$ cat config.mk
export PLATFORM = asap7
export DESIGN_NAME = id_ex_stage
export DESIGN_NICKNAME = d
export VERILOG_FILES = /design/src/rtl/riscp_pkg.sv /design/src/rtl/id_ex_stage_fwd_select.sv /design/src/rtl/id_ex_stage.sv
export SDC_FILE = /design/constraint.sdc
export NUM_CORES = 1
export LEC_CHECK = 0
export BUFFER_PORTS_ARGS = -buffer_cell BUFx2_ASAP7_75t_R
export CAP_MARGIN = 30
export CORE_ASPECT_RATIO = 1.5
export CORE_MARGIN = 0.5
export CORE_UTILIZATION = 49
export CORNER = TC
export DETAILED_ROUTE_END_ITERATION = 8
export PLACE_DENSITY = 0.8
export SLEW_MARGIN = 0
export SYNTH_ARGS = -nofsm -noshare
export SYNTH_HDL_FRONTEND = slang
export SYNTH_SLANG_ARGS = --single-unit
$ cat constraint.sdc
# times in ps, capacitances in fF
create_clock -name clk -period 590 [get_ports clk]
set_input_delay 177 -clock clk [delete_from_list [all_inputs] [get_ports clk]]
set_output_delay 177 -clock clk [all_outputs]
set_load 1 [all_outputs]
$ cat src/rtl/riscp_pkg.sv
// Shared definitions for the pipeline: datapath sizes, ALU op codes and
// the forward-select encoding used by the operand bypass muxes.
package riscp_pkg;

    localparam int XLEN    = 32;
    localparam int RADDR_W = 5;

    localparam logic [2:0] ALU_NOR = 3'b000;
    localparam logic [2:0] ALU_AND = 3'b001;
    localparam logic [2:0] ALU_OR  = 3'b010;
    localparam logic [2:0] ALU_SUB = 3'b011;
    localparam logic [2:0] ALU_ADD = 3'b100;

    typedef enum logic [1:0] {
        FWD_REG = 2'b00,
        FWD_WB  = 2'b01,
        FWD_EXM = 2'b10
    } fwd_sel_t;

endpackage

$ cat src/rtl/id_ex_stage_fwd_select.sv
// Operand bypass for one source register: picks the youngest in-flight
// producer (EX/MEM first, then WB) and falls back to the registered value.
// Register zero is never overridden because it is hard-wired to zero.
module fwd_select #(
    parameter int XLEN    = riscp_pkg::XLEN,
    parameter int RADDR_W = riscp_pkg::RADDR_W
) (
    input  logic [RADDR_W-1:0] src_addr,
    input  logic [XLEN-1:0]    reg_data,
    input  logic               exm_reg_write,
    input  logic [RADDR_W-1:0] exm_rd_addr,
    input  logic [XLEN-1:0]    exm_result,
    input  logic               wb_reg_write,
    input  logic [RADDR_W-1:0] wb_rd_addr,
    input  logic [XLEN-1:0]    wb_data,
    output logic [XLEN-1:0]    fwd_data,
    output riscp_pkg::fwd_sel_t sel
);
    import riscp_pkg::*;

    // Choose the producer: EX/MEM is younger than WB so it wins a tie.
    always_comb begin
        sel = FWD_REG;
        if (exm_reg_write && (exm_rd_addr == src_addr) && (src_addr != '0)) begin
            sel = FWD_EXM;
        end else if (wb_reg_write && (wb_rd_addr == src_addr) && (src_addr != '0)) begin
            sel = FWD_WB;
        end
    end

    // Steer the data according to the chosen producer.
    always_comb begin
        fwd_data = reg_data;
        case (sel)
            FWD_EXM: fwd_data = exm_result;
            FWD_WB:  fwd_data = wb_data;
            default: fwd_data = reg_data;
        endcase
    end

endmodule

$ cat src/rtl/id_ex_stage.sv
// ID/EX pipeline register with operand forwarding in front of the ALU.
// Detects load-use hazards against the instruction in ID, inserts a bubble
// for them, and obeys the global stall and the branch flush.
module id_ex_stage #(
    parameter int XLEN    = riscp_pkg::XLEN,
    parameter int RADDR_W = riscp_pkg::RADDR_W
) (
    input  logic               clk,
    input  logic               rst_n,
    input  logic               stall,
    input  logic               flush,
    input  logic               id_valid,
    input  logic [RADDR_W-1:0] id_rs_addr,
    input  logic [RADDR_W-1:0] id_rt_addr,
    input  logic [RADDR_W-1:0] id_rd_addr,
    input  logic [XLEN-1:0]    id_rs_data,
    input  logic [XLEN-1:0]    id_rt_data,
    input  logic [XLEN-1:0]    id_imm,
    input  logic               id_use_imm,
    input  logic [2:0]         id_alu_op,
    input  logic               id_reg_write,
    input  logic               id_mem_read,
    input  logic               id_mem_write,
    input  logic               exm_reg_write,
    input  logic [RADDR_W-1:0] exm_rd_addr,
    input  logic [XLEN-1:0]    exm_result,
    input  logic               wb_reg_write,
    input  logic [RADDR_W-1:0] wb_rd_addr,
    input  logic [XLEN-1:0]    wb_data,
    output logic               load_use_stall,
    output logic               ex_valid,
    output logic [XLEN-1:0]    alu_a,
    output logic [XLEN-1:0]    alu_b,
    output logic [2:0]         alu_op,
    output logic [XLEN-1:0]    ex_store_data,
    output logic [RADDR_W-1:0] ex_rd_addr,
    output logic               ex_reg_write,
    output logic               ex_mem_read,
    output logic               ex_mem_write
);
    import riscp_pkg::*;

    logic [RADDR_W-1:0] rs_addr_q;
    logic [RADDR_W-1:0] rt_addr_q;
    logic [XLEN-1:0]    rs_data_q;
    logic [XLEN-1:0]    rt_data_q;
    logic [XLEN-1:0]    imm_q;
    logic               use_imm_q;
    logic               reg_write_q;
    logic               mem_read_q;
    logic               mem_write_q;

    logic [XLEN-1:0]    cap_rs_data;
    logic [XLEN-1:0]    cap_rt_data;
    logic               rt_used;
    logic               bubble;

    logic [XLEN-1:0]    rs_fwd;
    logic [XLEN-1:0]    rt_fwd;
    fwd_sel_t           rs_sel;
    fwd_sel_t           rt_sel;
    logic               unused_sel;

    // A WB write landing in the same cycle as the register-file read is not
    // yet visible in the read data, so bypass it while capturing.
    always_comb begin
        cap_rs_data = id_rs_data;
        cap_rt_data = id_rt_data;
        if (wb_reg_write && (wb_rd_addr == id_rs_addr) && (id_rs_addr != '0)) begin
            cap_rs_data = wb_data;
        end
        if (wb_reg_write && (wb_rd_addr == id_rt_addr) && (id_rt_addr != '0)) begin
            cap_rt_data = wb_data;
        end
    end

    // A load in EX cannot supply its data until MEM, so the consumer in ID
    // must wait one cycle; a flush squashes the consumer anyway.
    always_comb begin
        rt_used        = !id_use_imm || id_mem_write;
        load_use_stall = 1'b0;
        if (!flush && ex_valid && mem_read_q && id_valid && (ex_rd_addr != '0)) begin
            load_use_stall = (ex_rd_addr == id_rs_addr) ||
                             (rt_used && (ex_rd_addr == id_rt_addr));
        end
        bubble = flush || load_use_stall;
    end

    // Pipeline register: stall holds, flush or hazard loads a bubble,
    // otherwise the ID fields are captured.
    always_ff @(posedge clk or negedge rst_n) begin
        if (!rst_n) begin
            ex_valid    <= 1'b0;
            rs_addr_q   <= '0;
            rt_addr_q   <= '0;
            rs_data_q   <= '0;
            rt_data_q   <= '0;
            imm_q       <= '0;
            use_imm_q   <= 1'b0;
            alu_op      <= ALU_NOR;
            ex_rd_addr  <= '0;
            reg_write_q <= 1'b0;
            mem_read_q  <= 1'b0;
            mem_write_q <= 1'b0;
        end else if (!stall) begin
            if (bubble) begin
                ex_valid    <= 1'b0;
                rs_addr_q   <= '0;
                rt_addr_q   <= '0;
                rs_data_q   <= '0;
                rt_data_q   <= '0;
                imm_q       <= '0;
                use_imm_q   <= 1'b0;
                alu_op      <= ALU_NOR;
                ex_rd_addr  <= '0;
                reg_write_q <= 1'b0;
                mem_read_q  <= 1'b0;
                mem_write_q <= 1'b0;
            end else begin
                ex_valid    <= id_valid;
                rs_addr_q   <= id_rs_addr;
                rt_addr_q   <= id_rt_addr;
                rs_data_q   <= cap_rs_data;
                rt_data_q   <= cap_rt_data;
                imm_q       <= id_imm;
                use_imm_q   <= id_use_imm;
                alu_op      <= id_alu_op;
                ex_rd_addr  <= id_rd_addr;
                reg_write_q <= id_reg_write;
                mem_read_q  <= id_mem_read;
                mem_write_q <= id_mem_write;
            end
        end
    end

    fwd_select #(.XLEN(XLEN), .RADDR_W(RADDR_W)) u_fwd_rs (
        .src_addr      (rs_addr_q),
        .reg_data      (rs_data_q),
        .exm_reg_write (exm_reg_write),
        .exm_rd_addr   (exm_rd_addr),
        .exm_result    (exm_result),
        .wb_reg_write  (wb_reg_write),
        .wb_rd_addr    (wb_rd_addr),
        .wb_data       (wb_data),
        .fwd_data      (rs_fwd),
        .sel           (rs_sel)
    );

    fwd_select #(.XLEN(XLEN), .RADDR_W(RADDR_W)) u_fwd_rt (
        .src_addr      (rt_addr_q),
        .reg_data      (rt_data_q),
        .exm_reg_write (exm_reg_write),
        .exm_rd_addr   (exm_rd_addr),
        .exm_result    (exm_result),
        .wb_reg_write  (wb_reg_write),
        .wb_rd_addr    (wb_rd_addr),
        .wb_data       (wb_data),
        .fwd_data      (rt_fwd),
        .sel           (rt_sel)
    );

    // The select codes are kept on the sub-module for debug visibility only.
    assign unused_sel = ^{rs_sel, rt_sel};

    // ALU operand steering and control gating: a bubble never writes.
    always_comb begin
        alu_a         = rs_fwd;
        alu_b         = use_imm_q ? imm_q : rt_fwd;
        ex_store_data = rt_fwd;
        ex_reg_write  = ex_valid && reg_write_q;
        ex_mem_read   = ex_valid && mem_read_q;
        ex_mem_write  = ex_valid && mem_write_q;
    end

endmodule

==> results.toml, run 1 <==
[outcome]
run_status = "complete, but fails checks"
violations = "setup timing"

[floorplanning]
die-area_sq_um = 297
rows = 73
ios = 308
die_height_um = 20.9
core_area_sq_um = 260
start_util = 0.496
chipWidth_um = 14.2

[worst_setup_path]
timing.critical_path.arrival_ps = 431
worst_ep_required_time_ps = 413
critPathLaunchType = "input pin"
cp-startpoint = "exm_rd_addr[0]"
path_max_fanout = 20
r2r_start = "ex_rd_addr[1]"
timing_worst_setup_path_type = "in2out"
nature_of_the_critical_path_endpoint = "primary output"

[clock_network]
clkTransAtPathRegs_ps = 14
cts_max_path_buffers = 2
cts-root-buf = "BUFx4_ASAP7_75t_R"
clock-sinks = 119
ctsHtreeMaxLevel = 4
cts-buffers-inserted = 17
cts.hold.buffers_added = 0
clock_tree_from_tritoncts = "built"
insertion_delay_to_the_later_sink_of_the_worst_skew_pair_ps = 85

[synth]
synthTopCellsByCount = "156 x INVx1_ASAP7_75t_R, 131 x AO21x1_ASAP7_75t_R, 119 x AO32x1_ASAP7_75t_R, 119 x DFFASRHQNx1_ASAP7_75t_R, 94 x BUFx2_ASAP7_75t_R"
synthesis.area_per_instance_sq_um = 0.129
netlist_top_cells_area = "DFFASRHQNx1_ASAP7_75t_R 35%, AO32x1_ASAP7_75t_R 11%, AO21x1_ASAP7_75t_R 8.9%"
yosysTopAreaCellShare = 0.350
flip_flop_and_latch_count_after_synthesis = 119
synthFlopType = "DFFASRHQNx1_ASAP7_75t_R"
ys_types = 32
synthesis.yosys.warnings = 1
async_flop_share = 1.00
biggest_area_consumer_among_synthesized_cells = "DFFASRHQNx1_ASAP7_75t_R"
synth.most_common_cell = "INVx1_ASAP7_75t_R"
yosysSeqAreaShare = 0.350
synthesized_instance_count = 995
syn_area_sq_um = 129

[sta]
final-setup-viol-count = 95
fin_crit_sh = 1.03
worst_slack_ps = -17.7
timing.final.max_slew_violations = 0
timing.fmax_ghz = 1.65
worst_clock_skew_ps = 5.05
setup_tns_ps = -795
worstMarginPinSlew_ps = 189
rsz0062_at_grt = "true"
finalWorstPathRequiredPeriod_ps = 608
final_hold_viol_count = 0
timing.max_slew.rel_slack = 0.408

[hold_path]
hold_class = "reg2reg"
startpoint_of_the_most_critical_hold_path = "rt_data_q[16]"

[finish]
final_area_sq_um = 171
antennaDiodeCount = 0
post-route-util = 0.659
area_growth_pct = 32.9
layout_net_count = 1609
drive_gt1_frac = 0.369

[place]
detailed_place_hpwl_um = 2710
dp_worst_setup_slack_ps = -22.4
globalplace.congestion = 0.582
postPlaceCellArea_sq_um = 158
port_buffers = 307

[global_route]
wire_length_of_the_first_global_routing_pass_um = 5910
grt.total_usage = 0.162
grt-ovfl-total = 0
largest_net_degree_at_the_start_of_global_routing = 120
grt_pass1_vias = 11526

[routing]
post-route-drc-count = 0
via_count = 12378
initialDrtViolationCount = 353
dr.pass1.iters = 4
route.detailed.wl_per_inst_um = 2.56
routed_via_density = 7.89
ant_nets_after_route = 0
postRouteWirelength_um = 4010

[pwr]
total_power_mw = 0.741
power.leakage_nw = 140
max-vdd-ir-drop_mv = 1.35
power_density_nw_per_um2 = 4330

[run]
max_cap_violations = 0
where the power goes:
part           switching [mW]  total, mW  internal [mW]  leakage, nW
Sequential             0.0152      0.206          0.190         18.9
Combinational           0.117      0.245          0.127          113
Clock                   0.102      0.291          0.188         8.22
Total                   0.235      0.741          0.506          140
cell type report:
type,count,area [sq um]
clock buffers,29,5.44
clock inverters,3,0.233
repair buffers,390,36.2
flip-flops and latches,119,45.1
fillers,1287,88.6
inverters,156,6.82
multi-input cells,607,67.8
well taps,146,4.26
tie cells,119,5.21
metal layers:
| metal | vias up | routed length, um | track usage |
|---|---|---|---|
| M3 | 1286 | 2160 | 0.358 |
| M4 | 273 | 555 | 0.0388 |
| M5 | 4 | 251 | 0.0704 |
| M2 | 6450 | 1050 | 0.320 |
| M7 | - | 1 | 0 |
| M6 | 2 | 0 | 0 |
| M1 | 4363 | - | - |
worst paths after layout:
path / to / slack, ps / cells past startpoint
max: alu_b[14] / -18 / 9
min: rt_data_q[16] / 68 / 2
max reg2reg: imm_q[8] / 196 / 6
min reg2reg: rt_data_q[16] / 68 / 2
max in group asynchronous: rs_data_q[14] / 331 / 2
min in group asynchronous: ex_rd_addr[4] / 115 / 1
critical path, cell delays in order:
cell and delay [ps]:
BUFx12f_ASAP7_75t_R 12, XNOR2x2_ASAP7_75t_R 32, OR5x1_ASAP7_75t_R 50, AOI211x1_ASAP7_75t_R 27, BUFx6f_ASAP7_75t_R 30, BUFx12f_ASAP7_75t_R 26, AO21x1_ASAP7_75t_R 25, OAI22x1_ASAP7_75t_R 12
BUFx3_ASAP7_75t_R 27
placed cells by master (no fill, tap or decap), types with 2 or more instances in the layout:
cell | Yosys | final
BUFx10_ASAP7_75t_R | 0 | 23
AND3x1_ASAP7_75t_R | 33 | 33
OR4x1_ASAP7_75t_R | 4 | 3
OR5x1_ASAP7_75t_R | 4 | 3
AOI21x1_ASAP7_75t_R | 32 | 32
TIEHIx1_ASAP7_75t_R | 1 | 119
BUFx6f_ASAP7_75t_R | 11 | 30
BUFx3_ASAP7_75t_R | 7 | 137
OR3x1_ASAP7_75t_R | 33 | 33
XNOR2x2_ASAP7_75t_R | 29 | 29
INVx3_ASAP7_75t_R | 0 | 2
NAND2x1_ASAP7_75t_R | 2 | 2
AND4x1_ASAP7_75t_R | 32 | 32
AO21x1_ASAP7_75t_R | 131 | 130
INVx1_ASAP7_75t_R | 156 | 156
AO32x1_ASAP7_75t_R | 119 | 119
BUFx8_ASAP7_75t_R | 0 | 4
OAI21x1_ASAP7_75t_R | 35 | 35
BUFx2_ASAP7_75t_R | 94 | 205
DFFASRHQNx1_ASAP7_75t_R | 119 | 119
NOR2x1_ASAP7_75t_R | 8 | 7
BUFx12f_ASAP7_75t_R | 0 | 18
AOI211x1_ASAP7_75t_R | 33 | 33
OA21x2_ASAP7_75t_R | 65 | 65
OAI22x1_ASAP7_75t_R | 33 | 33
AND5x1_ASAP7_75t_R | 4 | 4
flip-flops by register name (all words and copies together), names as in the netlist:
| name | count |
|---|---|
| mem_read_q | 1 |
| ex_rd_addr | 5 |
| rs_addr_q | 5 |
| rt_data_q | 32 |
| mem_write_q | 1 |
| imm_q | 32 |
| reg_write_q | 1 |
| rt_addr_q | 5 |
| rs_data_q | 32 |
| alu_op | 3 |
| use_imm_q | 1 |
| ex_valid | 1 |
kinds of logic after synthesis:
logic type,share of synthesized area
AOI/OAI and AO/OA,0.396
buffers and inverters,0.123
and+or+nand+nor,0.0913
DFF,0.350
xor gates and xnor gates,0.0387
other,0.000340
per-stage QoR:
stage,hold WS (ps),cells
2_1_floorplan,66.8,1113
3_3_place_gp,67.8,1512
3_5_place_dp,68.5,1512
4_1_cts,68.2,1563
5_1_grt,70.2,1569
6_report,68.1,1569
repair_timing:
item / CTS / global route
pin swaps: 51 / 38
setup buffers: 10 / 5
cloned: 9 / 3
setup endpoints to repair: 96 / 96
resized for setup: 127 / 53
Power figures use the tool's default switching activity.
==> run 2: changes to the inputs <==
--- a/config.mk
+++ b/config.mk
@@ -9,10 +9,10 @@
 export CAP_MARGIN = 30
 export CORE_ASPECT_RATIO = 1.5
 export CORE_MARGIN = 0.5
-export CORE_UTILIZATION = 49
+export CORE_UTILIZATION = 54
 export CORNER = TC
 export DETAILED_ROUTE_END_ITERATION = 8
-export PLACE_DENSITY = 0.8
+export PLACE_DENSITY = 0.84
 export SLEW_MARGIN = 0
 export SYNTH_ARGS = -nofsm -noshare
 export SYNTH_HDL_FRONTEND = slang
==> constraint.sdc (replaced) <==
# times in ps, capacitances in fF
create_clock -name clk -period 610 [get_ports clk]
set_input_delay 183 -clock clk [delete_from_list [all_inputs] [get_ports clk]]
set_output_delay 183 -clock clk [all_outputs]
set_load 1 [all_outputs]
==> run 2 against run 1 <==
  * The flow still finishes with violations (setup timing)
  * Total power decreased by 4.4%
  * Largest power group unchanged
  * Register-to-register slack better by 23 ps
  * Worst setup slack better by 5.5 ps
  * Sequential power shrank 3%
  * Routed wire length fell by 0.85%
  * Via count rose by 1.1%
  * Critical endpoint is now alu_b[28]
  * Design area fell by 0.83%
  * Core utilization up 6.8 points
  * Die area shrank 8.7%
  * Final cell count down 1.1%
==> results.toml, run 2 (synthesized netlist as in run 1, its figures left out) <==
[place]
place_inst = 1499
postPlaceCellArea_sq_um = 158
detailed_place_hpwl_um = 2620
globalplace.congestion = 0.606
dp_worst_setup_slack_ps = -14.4
port_buffers = 307

[sta]
timing.max_slew.rel_slack = 0.293
worst_clock_skew_ps = 6.91
final_hold_viol_count = 0
worst_slack_ps = -12.2
final-setup-viol-count = 78
timing.fmax_ghz = 1.61
finalWorstPathRequiredPeriod_ps = 622
setup_tns_ps = -396
timing.final.max_slew_violations = 0
worstMarginPinSlew_ps = 226
worst_hold_slack_ps = 68.1
rsz0062_at_grt = "true"
fin_crit_sh = 1.02

[worst_setup_path]
timing.critical_path.max_delay_family = "buffers and inverters"
critical_path_cell_by_cell = "BUFx12f, XNOR2x2, OR5x1, AOI211x1, BUFx6f, BUFx4f, AOI211x1, OAI22x1, BUFx2"
worst_ep_required_time_ps = 427
path_max_fanout = 8
nature_of_the_critical_path_endpoint = "primary output"
critPathMaxStageDelay_ps = 51
cpMostUsedCell = "AOI211x1_ASAP7_75t_R"
timing_worst_setup_path_type = "in2out"
path_buf_inv = 4
slowest_stage = "OR5x1_ASAP7_75t_R"
critPathLaunchType = "input pin"
timing.critical_path.arrival_ps = 439

[clock_network]
insertion_delay_to_the_later_sink_of_the_worst_skew_pair_ps = 87
cts-root-buf = "BUFx4_ASAP7_75t_R"
cts-buffers-inserted = 17
cts_max_path_buffers = 2
clkTransAtPathRegs_ps = 14
ctsHtreeMaxLevel = 4
clock-sinks = 119
cts.hold.buffers_added = 0
clock_tree_from_tritoncts = "built"

[finish]
final_area_sq_um = 170
register_area_sq_um = 45.1
layout_common_cells = "216 x BUFx2_ASAP7_75t_R, 156 x INVx1_ASAP7_75t_R, 130 x AO21x1_ASAP7_75t_R"
final_cells = 1551
area_growth_pct = 31.8
reg_top3 = "imm_q x32, rs_data_q x32, rt_data_q x32"
mostFrequentLayoutCell = "BUFx2_ASAP7_75t_R"
drive_gt1_frac = 0.363
layout_net_count = 1600
layout.filler_cells = 1115
antennaDiodeCount = 0
multi_input_area_sq_um = 67.7
post-route-util = 0.727

[routing]
route.layer.m2.wl_um = 972
route.detailed.wl_per_inst_um = 2.56
dr.pass1.iters = 4
m3WireLength_um = 2150
ant_nets_after_route = 0
routed-wl-m4_um = 578
initialDrtViolationCount = 422
routed_via_density = 8.07
via_count = 12511
post-route-drc-count = 0
postRouteWirelength_um = 3980

[floorplanning]
chipWidth_um = 13.6
rows = 69
die-area_sq_um = 271
start_util = 0.552
ios = 308
core_area_sq_um = 233
die_height_um = 19.9

[pwr]
p_seq_frac = 0.281
pwr-share-clk = 0.391
power.switching_fraction = 0.321
max-vdd-ir-drop_mv = 1.95
power_density_nw_per_um2 = 4170
power.leakage_nw = 138
power.share.combinational = 0.328
total_power_mw = 0.708
internal_power_mw = 0.481
net-switching-power_mw = 0.227

[global_route]
largest_net_degree_at_the_start_of_global_routing = 120
wire_length_of_the_first_global_routing_pass_um = 5940
grt_pass1_vias = 11607
grt.total_usage = 0.177
grt-ovfl-total = 0

[outcome]
run_status = "complete, but fails checks"
violations = "setup timing"

[hold_path]
hold_class = "reg2reg"

[run]
max_cap_violations = 0
[run 2: cell types whose count changed in the layout (fill, tap and decap cells not counted), moves of 2 or more]
cell / previous run / this run
BUFx10_ASAP7_75t_R: 23 / 21
BUFx3_ASAP7_75t_R: 137 / 120
BUFx4f_ASAP7_75t_R: 1 / 3
BUFx12f_ASAP7_75t_R: 18 / 21
BUFx2_ASAP7_75t_R: 205 / 216
BUFx8_ASAP7_75t_R: 4 / 6
BUFx6f_ASAP7_75t_R: 30 / 20
[run 2: worst min-delay path, cell delays in order, from the launching register on]
cell and delay [ps]:
DFFASRHQNx1_ASAP7_75t_R 53, INVx1_ASAP7_75t_R 10, AO32x1_ASAP7_75t_R 20
[run 2: metal layers]
metal,up-vias,track usage
M6,0,0
M4,306,0.0462
M1,4345,-
M7,-,0
M3,1398,0.398
M2,6458,0.344
M5,4,0.0728
[run 2: power by group through the flow]
stage,logic (mW),registers [mW],clock network [mW]
CTS,0.226,0.199,0.274
global placement,0.212,0.202,0
finish,0.233,0.199,0.277
detailed placement,0.214,0.202,0
floorplan,0.141,0.200,0
global route,0.241,0.200,0.283
[run 2: path summary, 6_finish.rpt]
path	to	start	slack, ps	depth (start not counted)
max reg2reg	imm_q[13]	ex_rd_addr[2]	219	6
min reg2reg	rt_data_q[15]	rt_data_q[15]	68	2
min	rt_data_q[15]	rt_data_q[15]	68	2
max in group asynchronous	rt_data_q[6]	rst_n	336	2
min in group asynchronous	ex_rd_addr[0]	rst_n	118	1
max	alu_b[28]	exm_rd_addr[3]	-12	9
[run 2: final cells by class]
cell class                 instances  area share
multi-input combinational        607       0.399
timing repair buffer             381       0.208
inverter                         156      0.0402
clock buffer                      27      0.0309
tie                              119      0.0307
tap                              138      0.0237
clock inverter                     4     0.00180
sequential                       119       0.266
[run 2: timing repair]
| item | CTS | global route |
|---|---|---|
| pin swaps | 47 | 22 |
| cloned | 5 | 1 |
| setup buffers | 9 | 7 |
| gates resized for setup | 99 | 45 |
| endpoints found under the setup margin | 92 | 96 |
==> run 3: changes to the inputs <==
--- a/config.mk
+++ b/config.mk
@@ -12,8 +12,10 @@
 export CORE_UTILIZATION = 54
 export CORNER = TC
 export DETAILED_ROUTE_END_ITERATION = 8
-export PLACE_DENSITY = 0.84
+export PLACE_DENSITY = 0.83
 export SLEW_MARGIN = 0
 export SYNTH_ARGS = -nofsm -noshare
 export SYNTH_HDL_FRONTEND = slang
+export SYNTH_HIERARCHICAL = 1
+export SYNTH_MINIMUM_KEEP_SIZE = 0
 export SYNTH_SLANG_ARGS = --single-unit
==> constraint.sdc (replaced) <==
# times in ps, capacitances in fF
create_clock -name clk -period 610 [get_ports clk]
set_input_delay 30.5 -clock clk [delete_from_list [all_inputs] [get_ports clk]]
set_output_delay 30.5 -clock clk [all_outputs]
set_load 1 [all_outputs]
==> run 3 against run 2 <==
  * The flow now finishes without violations
  * Clock power decreased by 4%
  * Combinational power is 18% higher
  * Synthesized area increased by 1.2%
  * Worst setup slack improved by 40 ps
  * Final cell count increased by 16%
  * Synthesized cell count down 0.70%
  * Core utilization grew 3.4 points
  * Critical path type is now reg2out
==> results.toml, run 3 <==
[outcome]
run_status = "finished clean"

[sta]
rsz0062_at_grt = "false"
final-setup-viol-count = 0
timing.fmax_ghz = 1.72
worst_clock_skew_ps = 5.43
setup_tns_ps = 0
final_hold_viol_count = 0
finalWorstPathRequiredPeriod_ps = 582
worstMarginPinSlew_ps = 281
timing.max_slew.rel_slack = 0.122
timing.final.max_slew_violations = 0
fin_crit_sh = 0.954

[synth]
synthesized_instance_count = 988
synthesis.yosys.warnings = 34
syn_area_sq_um = 130
synthesis.area_per_instance_sq_um = 0.132

[routing]
routed-wl-m4_um = 656
dr.pass1.iters = 5
ant_nets_after_route = 0
via_count = 13694
postRouteWirelength_um = 4460
route.detailed.wl_per_inst_um = 2.48
post-route-drc-count = 0
m3WireLength_um = 2380
routed_via_density = 7.63
initialDrtViolationCount = 375
route.layer.m2.wl_um = 1170

[clock_network]
clock_tree_from_tritoncts = "built"
ctsHtreeMaxLevel = 4
cts_max_path_buffers = 2
insertion_delay_to_the_later_sink_of_the_worst_skew_pair_ps = 85
clkTransAtPathRegs_ps = 14
cts-root-buf = "BUFx4_ASAP7_75t_R"
postCtsSetupBuffers = 0
clock-sinks = 119
cts-buffers-inserted = 17

[finish]
antennaDiodeCount = 0
final_area_sq_um = 182
drive_gt1_frac = 0.578
layout_common_cells = "598 x BUFx2_ASAP7_75t_R, 162 x AO21x1_ASAP7_75t_R, 128 x AND3x1_ASAP7_75t_R"
area_growth_pct = 39.5
mostFrequentLayoutCell = "BUFx2_ASAP7_75t_R"
reg_top3 = "imm_q x32, rs_data_q x32, rt_data_q x32"
layout.filler_cells = 1082
layout_net_count = 1840

[hold_path]
hold_class = "in2reg"

[global_route]
grt-ovfl-total = 0
largest_net_degree_at_the_start_of_global_routing = 94
wire_length_of_the_first_global_routing_pass_um = 6590
grt_pass1_vias = 12878
grt.total_usage = 0.189

[pwr]
power_density_nw_per_um2 = 4030
max-vdd-ir-drop_mv = 1.68
power.leakage_nw = 143

[place]
globalplace.congestion = 0.599
postPlaceCellArea_sq_um = 155
detailed_place_hpwl_um = 2640
port_buffers = 307

[worst_setup_path]
path_max_fanout = 32
cpMostUsedCell = "AO21x1_ASAP7_75t_R"
critPathLaunchType = "flip-flop"
critPathMaxStageDelay_ps = 93
timing_worst_setup_path_type = "reg2out"
path_buf_inv = 3
timing.critical_path.max_delay_family = "simple AND/OR/NAND/NOR gates"
critical_path_cell_by_cell = "INVx1, OR5x1, AND3x2, NAND2x2, INVx5, AO21x1, OA22x2, AND2x2, AO21x1, BUFx2"
slowest_stage = "OR5x1_ASAP7_75t_R"
worst_ep_required_time_ps = 580
nature_of_the_critical_path_endpoint = "primary output"
timing.critical_path.arrival_ps = 551

[floorplanning]
die_height_um = 20.0
chipWidth_um = 13.7
start_util = 0.545
core_area_sq_um = 239
die-area_sq_um = 274
rows = 70
ios = 308

[run]
max_cap_violations = 0
[run 3: path summary, 6_finish.rpt]
kind	startpoint	to	slack, ps	depth (start not counted)
max in group asynchronous	rst_n	rs_data_q[11]	481	5
setup / recovery	rt_addr_q[2]	alu_b[29]	28	10
min in group asynchronous	rst_n	rs_data_q[31]	11	5
hold / removal	wb_data[31]	rt_data_q[31]	4	4
hold reg to reg	rs_data_q[12]	rs_data_q[12]	71	2
setup reg to reg	ex_rd_addr[1]	imm_q[18]	169	7
[run 3: layout make-up]
class | count | area [sq um] | share of cell area
Multi-Input combinational cell | 646 | 71.2 | 0.392
Sequential cell | 119 | 45.1 | 0.248
Timing Repair Buffer | 609 | 45.1 | 0.248
Inverter | 129 | 5.74 | 0.0316
Tie cell | 119 | 5.21 | 0.0286
Clock buffer | 27 | 4.93 | 0.0271
Tap cell | 140 | 4.08 | 0.0225
Clock inverter | 5 | 0.365 | 0.00201
[run 3: per-layer routing]
layer / share of wire / vias up / GRT usage
M7: 0.00090 / - / 0
M6: 0.0011 / 2 / 0
M5: 0.056 / 6 / 0.0723
M4: 0.15 / 301 / 0.0564
M3: 0.53 / 1669 / 0.432
M2: 0.26 / 6999 / 0.356
M1: - / 4717 / -
[run 3: repair_timing]
action | 4_1_cts | 5_1_grt
hold buffers | 264 | 26
setup endpoints to repair | 0 | 32
resized for setup | 0 | 1
endpoints found under the hold margin | 175 | 19
[run 3: worst reg2reg max path: cells and delay by family (launching register included)]
| kind | cells | stage delay [ps] |
|---|---|---|
| buf+inv | 2 | 85 |
| xor+xnor | 1 | 44 |
| compound gates | 3 | 181 |
| simple gates | 1 | 46 |
| flops | 1 | 77 |
[run 3: per-stage QoR]
step	total power, mW	cells	hold slack, ps	setup WS [ps]	utilization
2_1_floorplan	0.356	1106	9.34	270	-
3_3_place_gp	0.423	1470	53.5	114	0.648
3_5_place_dp	0.425	1470	53.7	109	0.648
4_1_cts	0.719	1766	0.00352	15.2	0.751
5_1_grt	0.748	1794	-0.822	15.5	0.761
6_report	0.732	1794	4.38	28.2	0.761
[run 3: where the power goes]
group          switching, mW  internal, mW  total (mW)
Combinational          0.129         0.145       0.274
Sequential           0.00890         0.184       0.193
Clock                 0.0992         0.166       0.265
